$ cat config.mk
export PLATFORM = asap7
export DESIGN_NAME = mem_arbiter
export DESIGN_NICKNAME = d
export VERILOG_FILES = /design/src/rtl/mem_arbiter.sv
export SDC_FILE = /design/constraint.sdc
export NUM_CORES = 1
export LEC_CHECK = 0
export ABC_AREA = 1
export ABC_CLOCK_PERIOD_IN_PS = 220
export BUFFER_PORTS_ARGS = -buffer_cell BUFx2_ASAP7_75t_R
export CORE_MARGIN = 1.2
export CORE_UTILIZATION = 30
export CORNER = TC
export CTS_BUF_LIST = BUFx8_ASAP7_75t_R
export DETAILED_ROUTE_END_ITERATION = 8
export SLEW_MARGIN = 20
export SYNTH_ARGS = -nofsm -noshare
export SYNTH_HDL_FRONTEND = slang
export SYNTH_SLANG_ARGS = --single-unit
$ cat constraint.sdc
# times in ps, capacitances in fF
create_clock -name clk -period 220 [get_ports clk]
set_input_delay 0 -clock clk [delete_from_list [all_inputs] [get_ports clk]]
set_output_delay 0 -clock clk [all_outputs]
set_load 2 [all_outputs]
$ cat src/rtl/mem_arbiter.sv
// Round-robin arbiter sharing one line-wide RAM port between icache fills and the LSU.
// One request in flight at a time; results come back with a one-cycle done pulse.
module mem_arbiter #(
  parameter int ADDR_WIDTH  = 17,
  parameter int WORD_WIDTH  = 32,
  parameter int BLOCK_WIDTH = 2,
  parameter int RAM_WIDTH   = WORD_WIDTH << BLOCK_WIDTH
) (
  input  logic                      clk,
  input  logic                      rst,
  input  logic                      rdy,
  input  logic                      icache_req,
  input  logic [ADDR_WIDTH-1:0]     icache_addr,
  output logic                      icache_done,
  output logic [RAM_WIDTH-1:0]      icache_rdata,
  input  logic                      lsu_req,
  input  logic                      lsu_we,
  input  logic [ADDR_WIDTH-1:0]     lsu_addr,
  input  logic [WORD_WIDTH-1:0]     lsu_wdata,
  input  logic [WORD_WIDTH/8-1:0]   lsu_be,
  output logic                      lsu_done,
  output logic [WORD_WIDTH-1:0]     lsu_rdata,
  output logic [ADDR_WIDTH-1:0]     ram_addr,
  output logic [RAM_WIDTH-1:0]      ram_din,
  output logic [RAM_WIDTH/8-1:0]    ram_we,
  input  logic [RAM_WIDTH-1:0]      ram_dout,
  output logic                      busy
);

  localparam int WORDS    = 1 << BLOCK_WIDTH;
  localparam int BE_W     = WORD_WIDTH / 8;
  localparam int RAM_BE_W = RAM_WIDTH / 8;

  typedef enum logic [1:0] {S_IDLE, S_ISSUE, S_WAIT, S_RESP} state_t;

  state_t                  r_state;
  state_t                  w_next;
  logic                    r_last_lsu;
  logic                    r_gnt_lsu;
  logic                    r_we;
  logic [BLOCK_WIDTH-1:0]  r_off;
  logic [BE_W-1:0]         r_be;
  logic [ADDR_WIDTH-1:0]   r_ram_addr;
  logic [RAM_WIDTH-1:0]    r_ram_din;
  logic [RAM_WIDTH-1:0]    r_icache_rdata;
  logic [WORD_WIDTH-1:0]   r_lsu_rdata;

  logic                    w_any_req;
  logic                    w_grant_lsu;
  logic                    w_accept;
  logic [ADDR_WIDTH-1:0]   w_sel_addr;
  logic [RAM_BE_W-1:0]     w_we_line;
  logic                    w_unused;

  assign w_any_req   = icache_req | lsu_req;
  // On a tie the requester not served last time wins; pointer starts at icache.
  assign w_grant_lsu = lsu_req & (~icache_req | ~r_last_lsu);
  assign w_accept    = rdy & (r_state == S_IDLE) & w_any_req;
  assign w_sel_addr  = w_grant_lsu ? lsu_addr : icache_addr;
  assign w_unused    = ^w_sel_addr[BLOCK_WIDTH-1:0];

  assign w_we_line = {{(RAM_BE_W-BE_W){1'b0}}, r_be} << (BE_W * int'(r_off));

  always_ff @(posedge clk or negedge rst) begin
    if (!rst) begin
      r_state <= S_IDLE;
    end else if (rdy) begin
      r_state <= w_next;
    end
  end

  always_comb begin
    w_next = r_state;
    case (r_state)
      S_IDLE:  if (w_any_req) w_next = S_ISSUE;
      S_ISSUE: w_next = r_we ? S_RESP : S_WAIT;
      S_WAIT:  w_next = S_RESP;
      S_RESP:  w_next = S_IDLE;
      default: w_next = S_IDLE;
    endcase
  end

  always_comb begin
    icache_done = 1'b0;
    lsu_done    = 1'b0;
    busy        = 1'b1;
    ram_we      = '0;
    case (r_state)
      S_IDLE:  busy = 1'b0;
      S_ISSUE: if (r_we && rdy) ram_we = w_we_line;
      S_RESP: begin
        if (r_gnt_lsu) lsu_done    = 1'b1;
        else           icache_done = 1'b1;
      end
      default: ;
    endcase
  end

  always_ff @(posedge clk or negedge rst) begin
    if (!rst) begin
      r_last_lsu <= 1'b0;
      r_gnt_lsu  <= 1'b0;
      r_we       <= 1'b0;
      r_off      <= '0;
      r_be       <= '0;
      r_ram_addr <= '0;
      r_ram_din  <= '0;
    end else if (w_accept) begin
      r_gnt_lsu  <= w_grant_lsu;
      r_last_lsu <= w_grant_lsu;
      r_we       <= w_grant_lsu & lsu_we;
      r_off      <= lsu_addr[BLOCK_WIDTH-1:0];
      r_be       <= lsu_be;
      r_ram_addr <= {w_sel_addr[ADDR_WIDTH-1:BLOCK_WIDTH], {BLOCK_WIDTH{1'b0}}};
      r_ram_din  <= {WORDS{lsu_wdata}};
    end
  end

  // RAM data is valid in WAIT; pick the whole line or a single word.
  always_ff @(posedge clk or negedge rst) begin
    if (!rst) begin
      r_icache_rdata <= '0;
      r_lsu_rdata    <= '0;
    end else if (rdy && r_state == S_WAIT) begin
      if (r_gnt_lsu) r_lsu_rdata    <= ram_dout[int'(r_off)*WORD_WIDTH +: WORD_WIDTH];
      else           r_icache_rdata <= ram_dout;
    end
  end

  assign ram_addr     = r_ram_addr;
  assign ram_din      = r_ram_din;
  assign icache_rdata = r_icache_rdata;
  assign lsu_rdata    = r_lsu_rdata;

endmodule
**Yosys cells after proc, flatten, opt, wreduce, memory -nomap -nowiden**

Index checks and enable logic that the tools add are counted.

- Reductions and logical operators: 6
- Muxes and demuxes: 11
- Bitwise logic cells: 8
- Eq/ne operators: 4
- Shifts and indexed selects: 2

Operator list:

| kind | number |
|---|---|
| variable part select 128 x 8 -> 32 bit | 1 |
| two-way mux 16 bit | 2 |
| two-way mux 17 bit | 1 |
| << shifter 4 x 4 -> 16 bit | 1 |
| one-hot mux 2 bit (4 select lines) | 1 |
| two-way mux 1 bit | 6 |
| AND reduction 2 bit | 3 |
| bitwise AND 1 bit | 4 |
| == test 2 bit, second input constant | 2 |
| == test 2 x 1 -> 1 bit, second input constant | 1 |
| logical AND 1 bit | 2 |
| logical NOT 2 bit | 1 |
| two-way mux 2 bit | 1 |
| inequality test 2 bit, second input constant | 1 |
| inverter 1 bit | 2 |
| bitwise OR 1 bit | 2 |

- Output and inout port bits: 324
- Bits of input ports: 204
- Register bits after elaboration: 313

**Logic depth before layout (Yosys ltp)**

Gate-level depths: netlist of run 1.

- Depth in word-level cells: 4
- Depth in mapped cells: 8
- Gate-level depth less buffers: 5

**Least setup slack after synthesis of run 1**

Ideal clock, no wire load.

- Path type: register to register
- From: register r_state[1]
- To: register r_icache_rdata[21] (netlist: icache_rdata[21])
- Data arrival time: 207.7 ps
- Period minus slack after synthesis: 232.2 ps
- Stages on the path, launching flop included: 8
- Slack: -12.2 ps
- Library setup time: 24.6 ps
- Data required time: 195.4 ps
- Cells stage by stage: DFFASRHQNx1 > BUFx3 > INVx1 > NAND3x2 > BUFx3 > BUFx3 > OAI21x1 > OAI21x1

- Cells in the longest elaborated chain, start to end: 3

Ends and longest elaborated chain:

| what | RTL line | text |
|---|---|---|
| from (decl) | 36 | `state_t r_state;` |
| from (signal assigned) | 68 | `r_state <= w_next;` |
| == test 2 bit | 124 | `end else if (rdy && r_state == S_WAIT) begin` |
| logical AND 1 bit | 124 |  |
| AND reduction 2 bit (no line) | -- |  |
| to (signal assigned) | 126 | `else r_icache_rdata <= ram_dout;` |
| to (decl) | 45 | `logic [RAM_WIDTH-1:0] r_icache_rdata;` |

No other way between the ends.
A chain may end at the register's enable or synchronous reset.

**Final worst setup path of run 1**

- From: register r_state[0]
- To: output port ram_we[0]

- Cells in the longest elaborated chain, start to end: 2

Ends and longest elaborated chain:

| what | RTL line | text |
|---|---|---|
| == test 2 x 1 -> 1 bit | 88 | `case (r_state)` |
| two-way mux 16 bit | 88 |  |
| to (decl) | 25 | `output logic [RAM_WIDTH/8-1:0] ram_we,` |

No other way between the ends.

==> results of run 1 <==
layout make-up:
type	count	area, um^2
clock buffers	37	6.47
clock inverters	14	0.714
fillers	2689	294
inverters	365	16.2
multi-input cells	738	81.9
flip-flops and latches	217	82.3
well taps	233	6.79
tie cells	219	9.58
repair buffers	1608	136
worst register-to-register path, stage by stage, from the launching register on:
cell and delay, ps:
DFFASRHQNx1 66, BUFx6f 27, BUFx6f 18, OR3x2 50
BUFx6f 29, BUFx12f 23, BUFx12f 23, OAI21x1 14
layout by cell type, fill, tap and decap left out, types with 8 or more instances in the layout:
cell,synthesis,layout
AND3x1,20,18
BUFx12f,0,58
BUFx2,130,1403
BUFx3,47,67
BUFx6f,5,66
BUFx8,0,38
DFFASRHQNx1,217,217
INVx1,363,365
INVx2,2,8
NAND2x1,104,61
NAND2x2,0,43
NOR2x1,146,137
NOR2x2,1,12
OAI21x1,457,457
TIEHIx1,1,217
worst max-delay path by stage:
stage | start | end | slack (ps) | cells past startpoint
3_5_place_dp | r_state[0]$_DFFE_PN0P_ | icache_rdata[90]$_DFFE_PN0P_ | -30 | 6
5_1_grt | r_state[0]$_DFFE_PN0P_ | ram_we[0] | -77 | 5
3_3_place_gp | r_state[0]$_DFFE_PN0P_ | icache_rdata[24]$_DFFE_PN0P_ | -26 | 6
6_report | r_state[0]$_DFFE_PN0P_ | ram_we[0] | -67 | 5
4_1_cts | r_state[0]$_DFFE_PN0P_ | ram_we[0] | -66 | 5
2_1_floorplan | r_gnt_lsu$_DFFE_PN0P_ | icache_rdata[21]$_DFFE_PN0P_ | -4 | 6
sequential cells by signal, summed over array words and instances (netlist names):
name / cells
ram_addr: 15
r_off: 2
r_state: 2
ram_din: 32
r_gnt_lsu: 1
r_be: 4
icache_rdata: 128
r_we: 1
lsu_rdata: 32
per-stage QoR:
stage	setup slack [ps]	instances	utilization, %	total power [mW]	area (um^2)
after detailed placement	-30.4	2406	38.7	6.63	245
after CTS	-66.1	3015	48.3	8.24	306
after global placement	-26.0	2406	38.7	6.60	245
after floorplan	-4.33	1728	-	5.31	202
final	-67.3	3431	53.6	8.55	340
after global routing	-76.7	3431	53.6	8.87	340
per-layer routing:
metal	part of all wire, %	up-vias
M7	0	-
M6	0	0
M5	5.0	0
M4	12	409
M3	51	1727
M2	32	11000
M1	-	7595
logic make-up (layout without fill, tap and decap cells):
logic type | after synthesis | count (layout) | share of synthesized area, %
compound gates | 461 | 461 | 28.1
buf+inv | 556 | 2024 | 16.3
flops | 217 | 217 | 42.9
other cells | 2 | 219 | 0.0456
simple gates | 275 | 277 | 12.7
what timing repair did:
| action | in CTS | in global routing |
|---|---|---|
| setup buffers | 29 | 20 |
| gates cloned | 26 | 7 |
| hold buffers | 504 | 397 |
| endpoints found under the setup margin | 233 | 245 |
| pin swaps | 19 | 41 |
| hold endpoints to repair | 416 | 214 |
power by group through the flow:
stage                     clock network, mW  logic (mW)  registers, mW
after global placement                    0        4.48           2.11
after global routing                   1.09        5.66           2.12
after detailed placement                  0        4.52           2.11
after floorplan                           0        3.24           2.07
final                                  1.04        5.42           2.09
after CTS                              1.04        5.12           2.08
==> metrics.yaml, run 1 <==
critical_path:
  r2r-end: "icache_rdata[34]$_DFFE_PN0P_"
  required_ps: 220
  r2r_slack_ps: -47
  crit_top_cell: "AND3x1"
  worstPathArrival_ps: 287
  path_buf_inv: 3
  rr_startpoint: "r_state[1]$_DFFE_PN0P_"
  cp-end-kind: "primary output"
  path_delay_family: "flip-flops"
  worstPathCellList: "INVx1, AND3x1, BUFx6f, AND3x1, BUFx3"
  crit_path_max_incr_delay_ps: 71
  crit_type: "reg -> out"
  start_kind: "register"
  critPathMaxFanout: 8
  cp_slowest_cell: "DFFASRHQNx1"
  r2r_cells: 7
routing:
  totalWireLength_um: 7670
  routedWlPerCell_um: 2.23
  drc_errors: 0
  m2_length_um: 2420
  viasPerCell: 6.06
  m4_length_um: 931
  drt_pass1_iterations: 4
  wl_m3_um: 3930
  drt_iter0_drc: 363
  vias: 20800
  ant_nets: 0
yosys:
  synthFlopType: "DFFASRHQNx1"
  ys_seq_area_share_pct: 42.9
  yosysWarnings: 1
  avgSynthCellArea_um2: 0.127
  synth_top_area_share_pct: 42.9
  synth_cells: 1511
  syn_area_um2: 192
  synth_cell_types: 22
  synth_common_cells: "457 x OAI21x1, 363 x INVx1, 217 x DFFASRHQNx1"
  synth.area.top_cells: "DFFASRHQNx1 43%, OAI21x1 28%, INVx1 8.3%, NOR2x1 6.7%, BUFx2 4.9%"
  synth.ff_latch_count: 217
  async_flop_share_pct: 100
  yosysMostFrequentCell: "OAI21x1"
  synth_top_area_cell: "DFFASRHQNx1"
sta:
  tightest_slew_ps: 182
  rsz0062_at_grt: "true"
  setup_viol: 234
  clock_skew_ps: 4.28
  fmax_mhz: 3480
  hold_slack_ps: 1.44
  report.final.slew_viol_count: 0
  relSlewSlack_pct: 43.1
  fin_ws_ps: -67.3
  min_period_ps: 287
  hold_viol: 0
  period_share_pct: 131
  setup_tns_ps: -7540
floorplan:
  fp.dieW_um: 27.7
  initial_core_util_pct: 30.3
  ios: 528
  dieArea_um2: 766
  coreArea_um2: 633
  num_rows: 93
  dieHeight_um: 27.7
global_routing:
  busiest_layer: "M2"
  grt_max_degree: 65
  m4_usage_pct: 3.25
  grt_pass1_wl_um: 9860
  grt_use_total_pct: 10.1
  gr-total-overflow: 0
  use_m2_pct: 22.4
  grt_pass1_vias: 17800
  grt_use_m3_pct: 21.1
final_layout:
  drive_above_1_share_pct: 53.8
  nets: 3382
  antenna_cells: 0
  area_growth_pct: 77.0
hold_path:
  hold_path_class: "in -> reg"
  holdPathStages: 7
  hold_end: "icache_rdata[123]$_DFFE_PN0P_"
  hold_start: "ram_dout[123]"
run_status:
  status: "finished, violations left"
  violations: "negative setup slack"
place:
  numPortBuffers: 523
  hpwl_um: 4680
  place_congestion: 0.571
clock_tree:
  cts_buffers: 29
  cts_tree: "done"
  cts-root-buf: "BUFx8"
  clock_latency_ps: 84
  cts_max_level: 1
  cts_sinks: 217
  path_clk_slew_ps: 16
  cts_buffer_depth: 3
pwr:
  clock_power_share_pct: 12.1
  p_switching_mw: 3.84
  pwr-share-seq_pct: 24.5
  p_int_mw: 4.71
  ir_drop_v: 0.00717
  switching_share_pct: 44.9
  total_leakage_power_nw: 284
  p_per_area_nw_per_um2: 25200
  power_frac_comb_pct: 63.4
run:
  drv_cap: 0
(Power assumes the default switching activity.)
==> run 2: changes to the inputs <==
--- a/config.mk
+++ b/config.mk
@@ -8,11 +8,12 @@
 export ABC_AREA = 1
 export ABC_CLOCK_PERIOD_IN_PS = 220
 export BUFFER_PORTS_ARGS = -buffer_cell BUFx2_ASAP7_75t_R
-export CORE_MARGIN = 1.2
+export CORE_MARGIN = 2
 export CORE_UTILIZATION = 30
 export CORNER = TC
 export CTS_BUF_LIST = BUFx8_ASAP7_75t_R
 export DETAILED_ROUTE_END_ITERATION = 8
+export PLACE_DENSITY_LB_ADDON = 0.3
 export SLEW_MARGIN = 20
 export SYNTH_ARGS = -nofsm -noshare
 export SYNTH_HDL_FRONTEND = slang
==> run 2 against run 1 <==
- the run still ends with negative setup slack unresolved
- sequential power barely moved
- setup slack improved by 1.8 ps
- register-to-register slack got worse by 8 ps
- first-iteration DRC count fell by 21%
- fmax grew 0.63%
- via count up 1.2%
- cell area rose by 0.93%
- power is 0.39% higher
- critical path depth is the same
- die area increased by 12%
- largest power group unchanged
==> metrics.yaml, run 2 (synthesis gave the netlist of run 1 again) <==
critical_path:
  r2r_slack_ps: -55  # was -47 ps
  critPathMaxFanout: 8  # unchanged
  r2r-end: "icache_rdata[80]$_DFFE_PN0P_"  # was icache_rdata[34]$_DFFE_PN0P_
  r2r_cells: 9  # was 7
  worstPathArrival_ps: 286  # was 287 ps
  required_ps: 220  # about the same
  rr_startpoint: "r_state[0]$_DFFE_PN0P_"  # was r_state[1]$_DFFE_PN0P_
  crit_type: "reg -> out"  # unchanged
  cp-end-kind: "primary output"  # unchanged
  start_kind: "register"  # unchanged
final_layout:
  fin_area_um2: 343  # was 340 um^2
  post_layout_nonfiller_instances: 3460  # was 3431
  drive_above_1_share_pct: 54.7  # was 53.8%
  area_growth_pct: 78.7  # was 77.0%
  nets: 3410  # was 3382
  antenna_cells: 0  # unchanged
  utilization_pct: 54.1  # was 53.6%
  n_fill_cell: 2711  # was 2689
  final_common_cell: "BUFx2"  # unchanged
  largest_register_ffs: 128  # unchanged
  final_cell_mix: "1455 x BUFx2, 457 x OAI21x1, 358 x INVx1"  # was 1403 x BUFx2, 457 x OAI21x1, 365 x INVx1
sta:
  min_period_ps: 285  # was 287 ps
  relSlewSlack_pct: 57.1  # was 43.1%
  tightest_slew_ps: 137  # was 182 ps
  fmax_mhz: 3500  # was 3480 MHz
  report.final.slew_viol_count: 0  # unchanged
  period_share_pct: 130  # was 131%
  clock_skew_ps: 5.21  # was 4.28 ps
  fin_ws_ps: -65.5  # was -67.3 ps
  setup_viol: 234  # unchanged
  rsz0062_at_grt: "true"  # unchanged
  hold_viol: 0  # unchanged
  hold_slack_ps: 1.66  # was 1.44 ps
floorplan:
  fp.dieW_um: 29.3  # was 27.7 um
  coreArea_um2: 633  # unchanged
  ios: 528  # unchanged
  initial_core_util_pct: 30.3  # unchanged
  dieArea_um2: 858  # was 766 um^2
  dieHeight_um: 29.3  # was 27.7 um
  num_rows: 93  # unchanged
routing:
  drt_iter0_drc: 287  # was 363
  ant_nets: 0  # unchanged
  viasPerCell: 6.08  # was 6.06
  totalWireLength_um: 8130  # was 7670 um
  routedWlPerCell_um: 2.35  # was 2.23 um
  drc_errors: 0  # unchanged
  vias: 21000  # was 20800
  drt_pass1_iterations: 4  # unchanged
global_routing:
  grt_use_total_pct: 9.55  # was 10.1%
  grt_pass1_vias: 17600  # was 17800
  grt_max_degree: 63  # was 65
  gr-total-overflow: 0  # unchanged
  grt_pass1_wl_um: 10400  # was 9860 um
clock_tree:
  path_clk_slew_ps: 15  # was 16 ps
  cts_max_level: 1  # unchanged
  cts_sinks: 217  # unchanged
  cts_buffer_depth: 3  # unchanged
  cts_buffers: 29  # unchanged
  cts_tree: "done"  # unchanged
  cts-root-buf: "BUFx8"  # unchanged
  clock_latency_ps: 87  # was 84 ps
pwr:
  total_leakage_power_nw: 290  # was 284 nW
  p_per_area_nw_per_um2: 25100  # was 25200 nW/um^2
  ir_drop_v: 0.00709  # was 0.00717 V
place:
  dp_cells: 2391  # was 2406
  numPortBuffers: 523  # unchanged
  dpl_cell_area_um2: 243  # was 245 um^2
  hpwl_um: 5070  # was 4680 um
  place_ws_ps: -33.6  # was -30.4 ps
  place_congestion: 0.582  # was 0.571
run:
  drv_cap: 0  # unchanged
hold_path:
  hold_path_class: "in -> reg"  # unchanged
  hold_end: "r_state[0]$_DFFE_PN0P_"  # was icache_rdata[123]$_DFFE_PN0P_
  holdPathStages: 6  # was 7
  hold_start: "rdy"  # was ram_dout[123]
run_status:
  violations: "negative setup slack"  # unchanged
  status: "finished, violations left"  # unchanged
## run 2: changes by cell type in the layout (fill, tap and decap cells not counted), sizes merged
cell | before | now
INV | 379 | 381
BUF | 1645 | 1674
NOR2 | 149 | 147
## run 2: worst max path at each step
| stage | startpoint | to | slack (ps) | depth (start not counted) |
|---|---|---|---|---|
| finish | r_off[1]$_DFFE_PN0P_ | ram_we[8] | -65 | 5 |
| global route | r_off[1]$_DFFE_PN0P_ | ram_we[8] | -76 | 5 |
| CTS | r_off[1]$_DFFE_PN0P_ | ram_we[9] | -65 | 5 |
| detailed placement | r_state[0]$_DFFE_PN0P_ | icache_rdata[80]$_DFFE_PN0P_ | -34 | 6 |
| global placement | r_state[0]$_DFFE_PN0P_ | lsu_rdata[6]$_DFFE_PN0P_ | -29 | 6 |
| floorplan | r_gnt_lsu$_DFFE_PN0P_ | icache_rdata[21]$_DFFE_PN0P_ | -4 | 6 |
## run 2: what timing repair did
action / CTS / global route
setup buffers: 37 / 9
hold buffers: 503 / 447
gates cloned: 34 / 1
resized for setup: 279 / 46
hold endpoints to repair: 434 / 215
setup endpoints to repair: 233 / 269
pin swaps: 68 / 41
## run 2: power by group
group,internal (mW),switching [mW],leakage (nW)
registers,1.87,0.237,36.3
clock network,0.566,0.466,9.23
logic,2.26,3.19,244
## run 2: routing by layer
metal,GRT usage (%),wire length (um),part of all wire [%],vias up
M7,0,0,0,-
M6,0,0,0,0
M5,3.58,563,6.9,4
M4,4.24,1130,14,427
M3,18.8,3930,48,1822
M2,20.3,2510,31,11100
M1,-,-,-,7649
## run 2: area by class of cell
cell class / instances / area, um^2 / share of cell area, %
clock buffer: 36 / 6.30 / 1.84
clock inverter: 16 / 0.831 / 0.243
inverter: 365 / 16.3 / 4.74
multi-input combinational: 736 / 82.3 / 24.0
sequential: 217 / 82.3 / 24.0
tap: 233 / 6.79 / 1.98
tie: 219 / 9.58 / 2.80
timing repair buffer: 1638 / 138 / 40.4
## run 2: critical path, cell delays in order (launching register included)
cell and delay (ps):
DFFASRHQNx1 75, INVx2 17, AND3x1 29, BUFx6f 22, AND3x1 29, BUFx3 22
## run 2: through the flow
step,power [mW],TNS [ps]
2_1_floorplan,5.31,-558
3_3_place_gp,6.61,-3275
3_5_place_dp,6.64,-4177
4_1_cts,8.39,-10317
5_1_grt,8.90,-12209
6_report,8.58,-10026
==> run 3: changes to the inputs <==
--- a/config.mk
+++ b/config.mk
@@ -14,6 +14,7 @@
 export CTS_BUF_LIST = BUFx8_ASAP7_75t_R
 export DETAILED_ROUTE_END_ITERATION = 8
 export PLACE_DENSITY_LB_ADDON = 0.3
+export REMOVE_ABC_BUFFERS = 1
 export SLEW_MARGIN = 20
 export SYNTH_ARGS = -nofsm -noshare
 export SYNTH_HDL_FRONTEND = slang
==> run 3 against run 2 <==
- the run still ends with negative setup slack unresolved
- critical path depth up 1
- sequential share of layout area fell by 0.34 points
- critical path type unchanged
- cell area up 1.5%
- global-route usage grew 0.43 points
- die area unchanged
==> metrics.yaml, run 3 (synthesis gave the netlist of run 1 again) <==
run_status:
  status: "finished, violations left"  # unchanged
  violations: "negative setup slack"  # unchanged
final_layout:
  drive_above_1_share_pct: 55.3  # was 54.7%
  post_layout_nonfiller_instances: 3493  # was 3460
  final_cell_mix: "1463 x BUFx2, 457 x OAI21x1, 356 x INVx1"  # was 1455 x BUFx2, 457 x OAI21x1, 358 x INVx1
  antenna_cells: 0  # unchanged
  final_common_cell: "BUFx2"  # unchanged
  area_growth_pct: 81.3  # was 78.7%
  utilization_pct: 54.9  # was 54.1%
  nets: 3444  # was 3410
  largest_register_ffs: 128  # unchanged
global_routing:
  gr-total-overflow: 0  # unchanged
  grt_max_degree: 54  # was 63
  grt_pass1_vias: 17600  # about the same
  grt_use_total_pct: 9.98  # was 9.55%
  grt_pass1_wl_um: 10700  # was 10400 um
pwr:
  pwr-share-seq_pct: 24.1  # was 24.5%
  total_leakage_power_nw: 298  # was 290 nW
  ir_drop_v: 0.00720  # was 0.00709 V
  power_frac_comb_pct: 64.1  # was 63.4%
  p_per_area_nw_per_um2: 25100  # about the same
  clock_power_share_pct: 11.8  # was 12.0%
  p_total_mw: 8.73  # was 8.58 mW
  switching_share_pct: 45.0  # was 45.3%
  p_int_mw: 4.80  # was 4.69 mW
  p_switching_mw: 3.93  # was 3.89 mW
routing:
  drc_errors: 0  # unchanged
  drt_pass1_iterations: 4  # unchanged
  viasPerCell: 6.10  # was 6.08
  routedWlPerCell_um: 2.39  # was 2.35 um
  totalWireLength_um: 8350  # was 8130 um
  vias: 21300  # was 21000
  ant_nets: 0  # unchanged
  drt_iter0_drc: 250  # was 287
critical_path:
  r2r_cells: 9  # unchanged
  r2r-end: "icache_rdata[72]$_DFFE_PN0P_"  # was icache_rdata[80]$_DFFE_PN0P_
  crit_type: "reg -> out"  # unchanged
  rr_startpoint: "r_state[1]$_DFFE_PN0P_"  # was r_state[0]$_DFFE_PN0P_
  required_ps: 220  # about the same
  crit_path_max_incr_delay_ps: 62  # was 75 ps
  start_kind: "register"  # unchanged
  r2r_slack_ps: -44  # was -55 ps
  worstPathArrival_ps: 287  # was 286 ps
  cp-end-kind: "primary output"  # unchanged
  worstPathCellList: "BUFx3, INVx3, AND3x1, BUFx6f, AND3x1, BUFx3"  # was INVx2, AND3x1, BUFx6f, AND3x1, BUFx3
  critPathMaxFanout: 8  # unchanged
  cp_slowest_cell: "DFFASRHQNx1"  # unchanged
hold_path:
  hold_path_class: "in -> reg"  # unchanged
  hold_end: "icache_rdata[16]$_DFFE_PN0P_"  # was r_state[0]$_DFFE_PN0P_
  holdPathStages: 7  # was 6
  hold_start: "ram_dout[16]"  # was rdy
clock_tree:
  cts_buffers: 28  # was 29
  cts_max_level: 1  # unchanged
  clock_latency_ps: 86  # was 87 ps
  path_clk_slew_ps: 15  # about the same
  cts_sinks: 217  # unchanged
  cts_tree: "done"  # unchanged
  cts_buffer_depth: 3  # unchanged
  cts-root-buf: "BUFx8"  # unchanged
place:
  dp_cells: 2402  # was 2391
  hpwl_um: 5170  # was 5070 um
  numPortBuffers: 523  # unchanged
  place_congestion: 0.594  # was 0.582
  place_ws_ps: -23.0  # was -33.6 ps
sta:
  period_share_pct: 130  # about the same
  hold_slack_ps: 0.161  # was 1.66 ps
  min_period_ps: 287  # was 285 ps
  tightest_slew_ps: 109  # was 137 ps
  hold_viol: 0  # unchanged
  rsz0062_at_grt: "true"  # unchanged
  relSlewSlack_pct: 65.9  # was 57.1%
  report.final.slew_viol_count: 0  # unchanged
  fmax_mhz: 3490  # was 3500 MHz
  setup_viol: 234  # unchanged
  fin_ws_ps: -66.9  # was -65.5 ps
  clock_skew_ps: 5.65  # was 5.21 ps
floorplan:
  num_rows: 93  # unchanged
  dieArea_um2: 858  # unchanged
  initial_core_util_pct: 30.3  # unchanged
  dieHeight_um: 29.3  # unchanged
  coreArea_um2: 633  # unchanged
  ios: 528  # unchanged
  fp.dieW_um: 29.3  # unchanged
run:
  drv_cap: 0  # unchanged
## run 3: worst max path at each step
stage	from	endpoint	slack, ps	depth (start not counted)
6_report	r_state[0]$_DFFE_PN0P_	ram_we[12]	-67	6
5_1_grt	r_state[0]$_DFFE_PN0P_	ram_we[12]	-79	6
4_1_cts	r_off[0]$_DFFE_PN0P_	ram_we[5]	-73	6
3_5_place_dp	r_state[1]$_DFFE_PN0P_	icache_rdata[44]$_DFFE_PN0P_	-23	6
3_3_place_gp	r_state[1]$_DFFE_PN0P_	icache_rdata[95]$_DFFE_PN0P_	-17	6
2_1_floorplan	r_gnt_lsu$_DFFE_PN0P_	icache_rdata[0]$_DFFE_PN0P_	-996	3
## run 3: worst max-delay path, delay by kind of cell, from the launching register on
| family | cells | cell delay, ps |
|---|---|---|
| DFF | 1 | 62 |
| buffers and inverters | 4 | 80 |
| and+or+nand+nor | 2 | 57 |
## run 3: repair_timing
item                       4_1_cts  5_1_grt
pin swaps                       64       26
setup buffers                   35       18
setup endpoints to repair      238      270
hold endpoints to repair       434      213
gates cloned                    41        1
hold buffers                   506      455
## run 3: cell type report
class | count | area [um^2]
fillers | 2644 | 286
flip-flops and latches | 217 | 82.3
repair buffers | 1673 | 143
inverters | 365 | 16.4
multi-input cells | 736 | 82.3
clock inverters | 13 | 0.598
clock buffers | 37 | 6.47
tie cells | 219 | 9.58
well taps | 233 | 6.79
## run 3: power by group through the flow
stage | combinational (mW) | clock [mW] | sequential [mW]
6_report | 5.59 | 1.03 | 2.10
5_1_grt | 5.85 | 1.08 | 2.12
4_1_cts | 5.34 | 1.04 | 2.09
3_5_place_dp | 4.59 | 0 | 2.11
3_3_place_gp | 4.56 | 0 | 2.11
2_1_floorplan | 2.66 | 0 | 2.27
## run 3: per-stage QoR
stage / area (um^2) / setup TNS, ps
2_1_floorplan: 186 / -175406
3_3_place_gp: 244 / -2255
3_5_place_dp: 244 / -3258
4_1_cts: 312 / -6219
5_1_grt: 348 / -9091
6_report: 348 / -7243
## run 3: metal layers
metal | up-vias | GRT usage [%] | routed length (um)
M3 | 1869 | 19.3 | 3920
M1 | 7716 | - | -
M7 | - | 0 | 0
M4 | 301 | 5.73 | 1370
M5 | 8 | 2.33 | 357
M6 | 0 | 0 | 4
M2 | 11400 | 21.7 | 2700
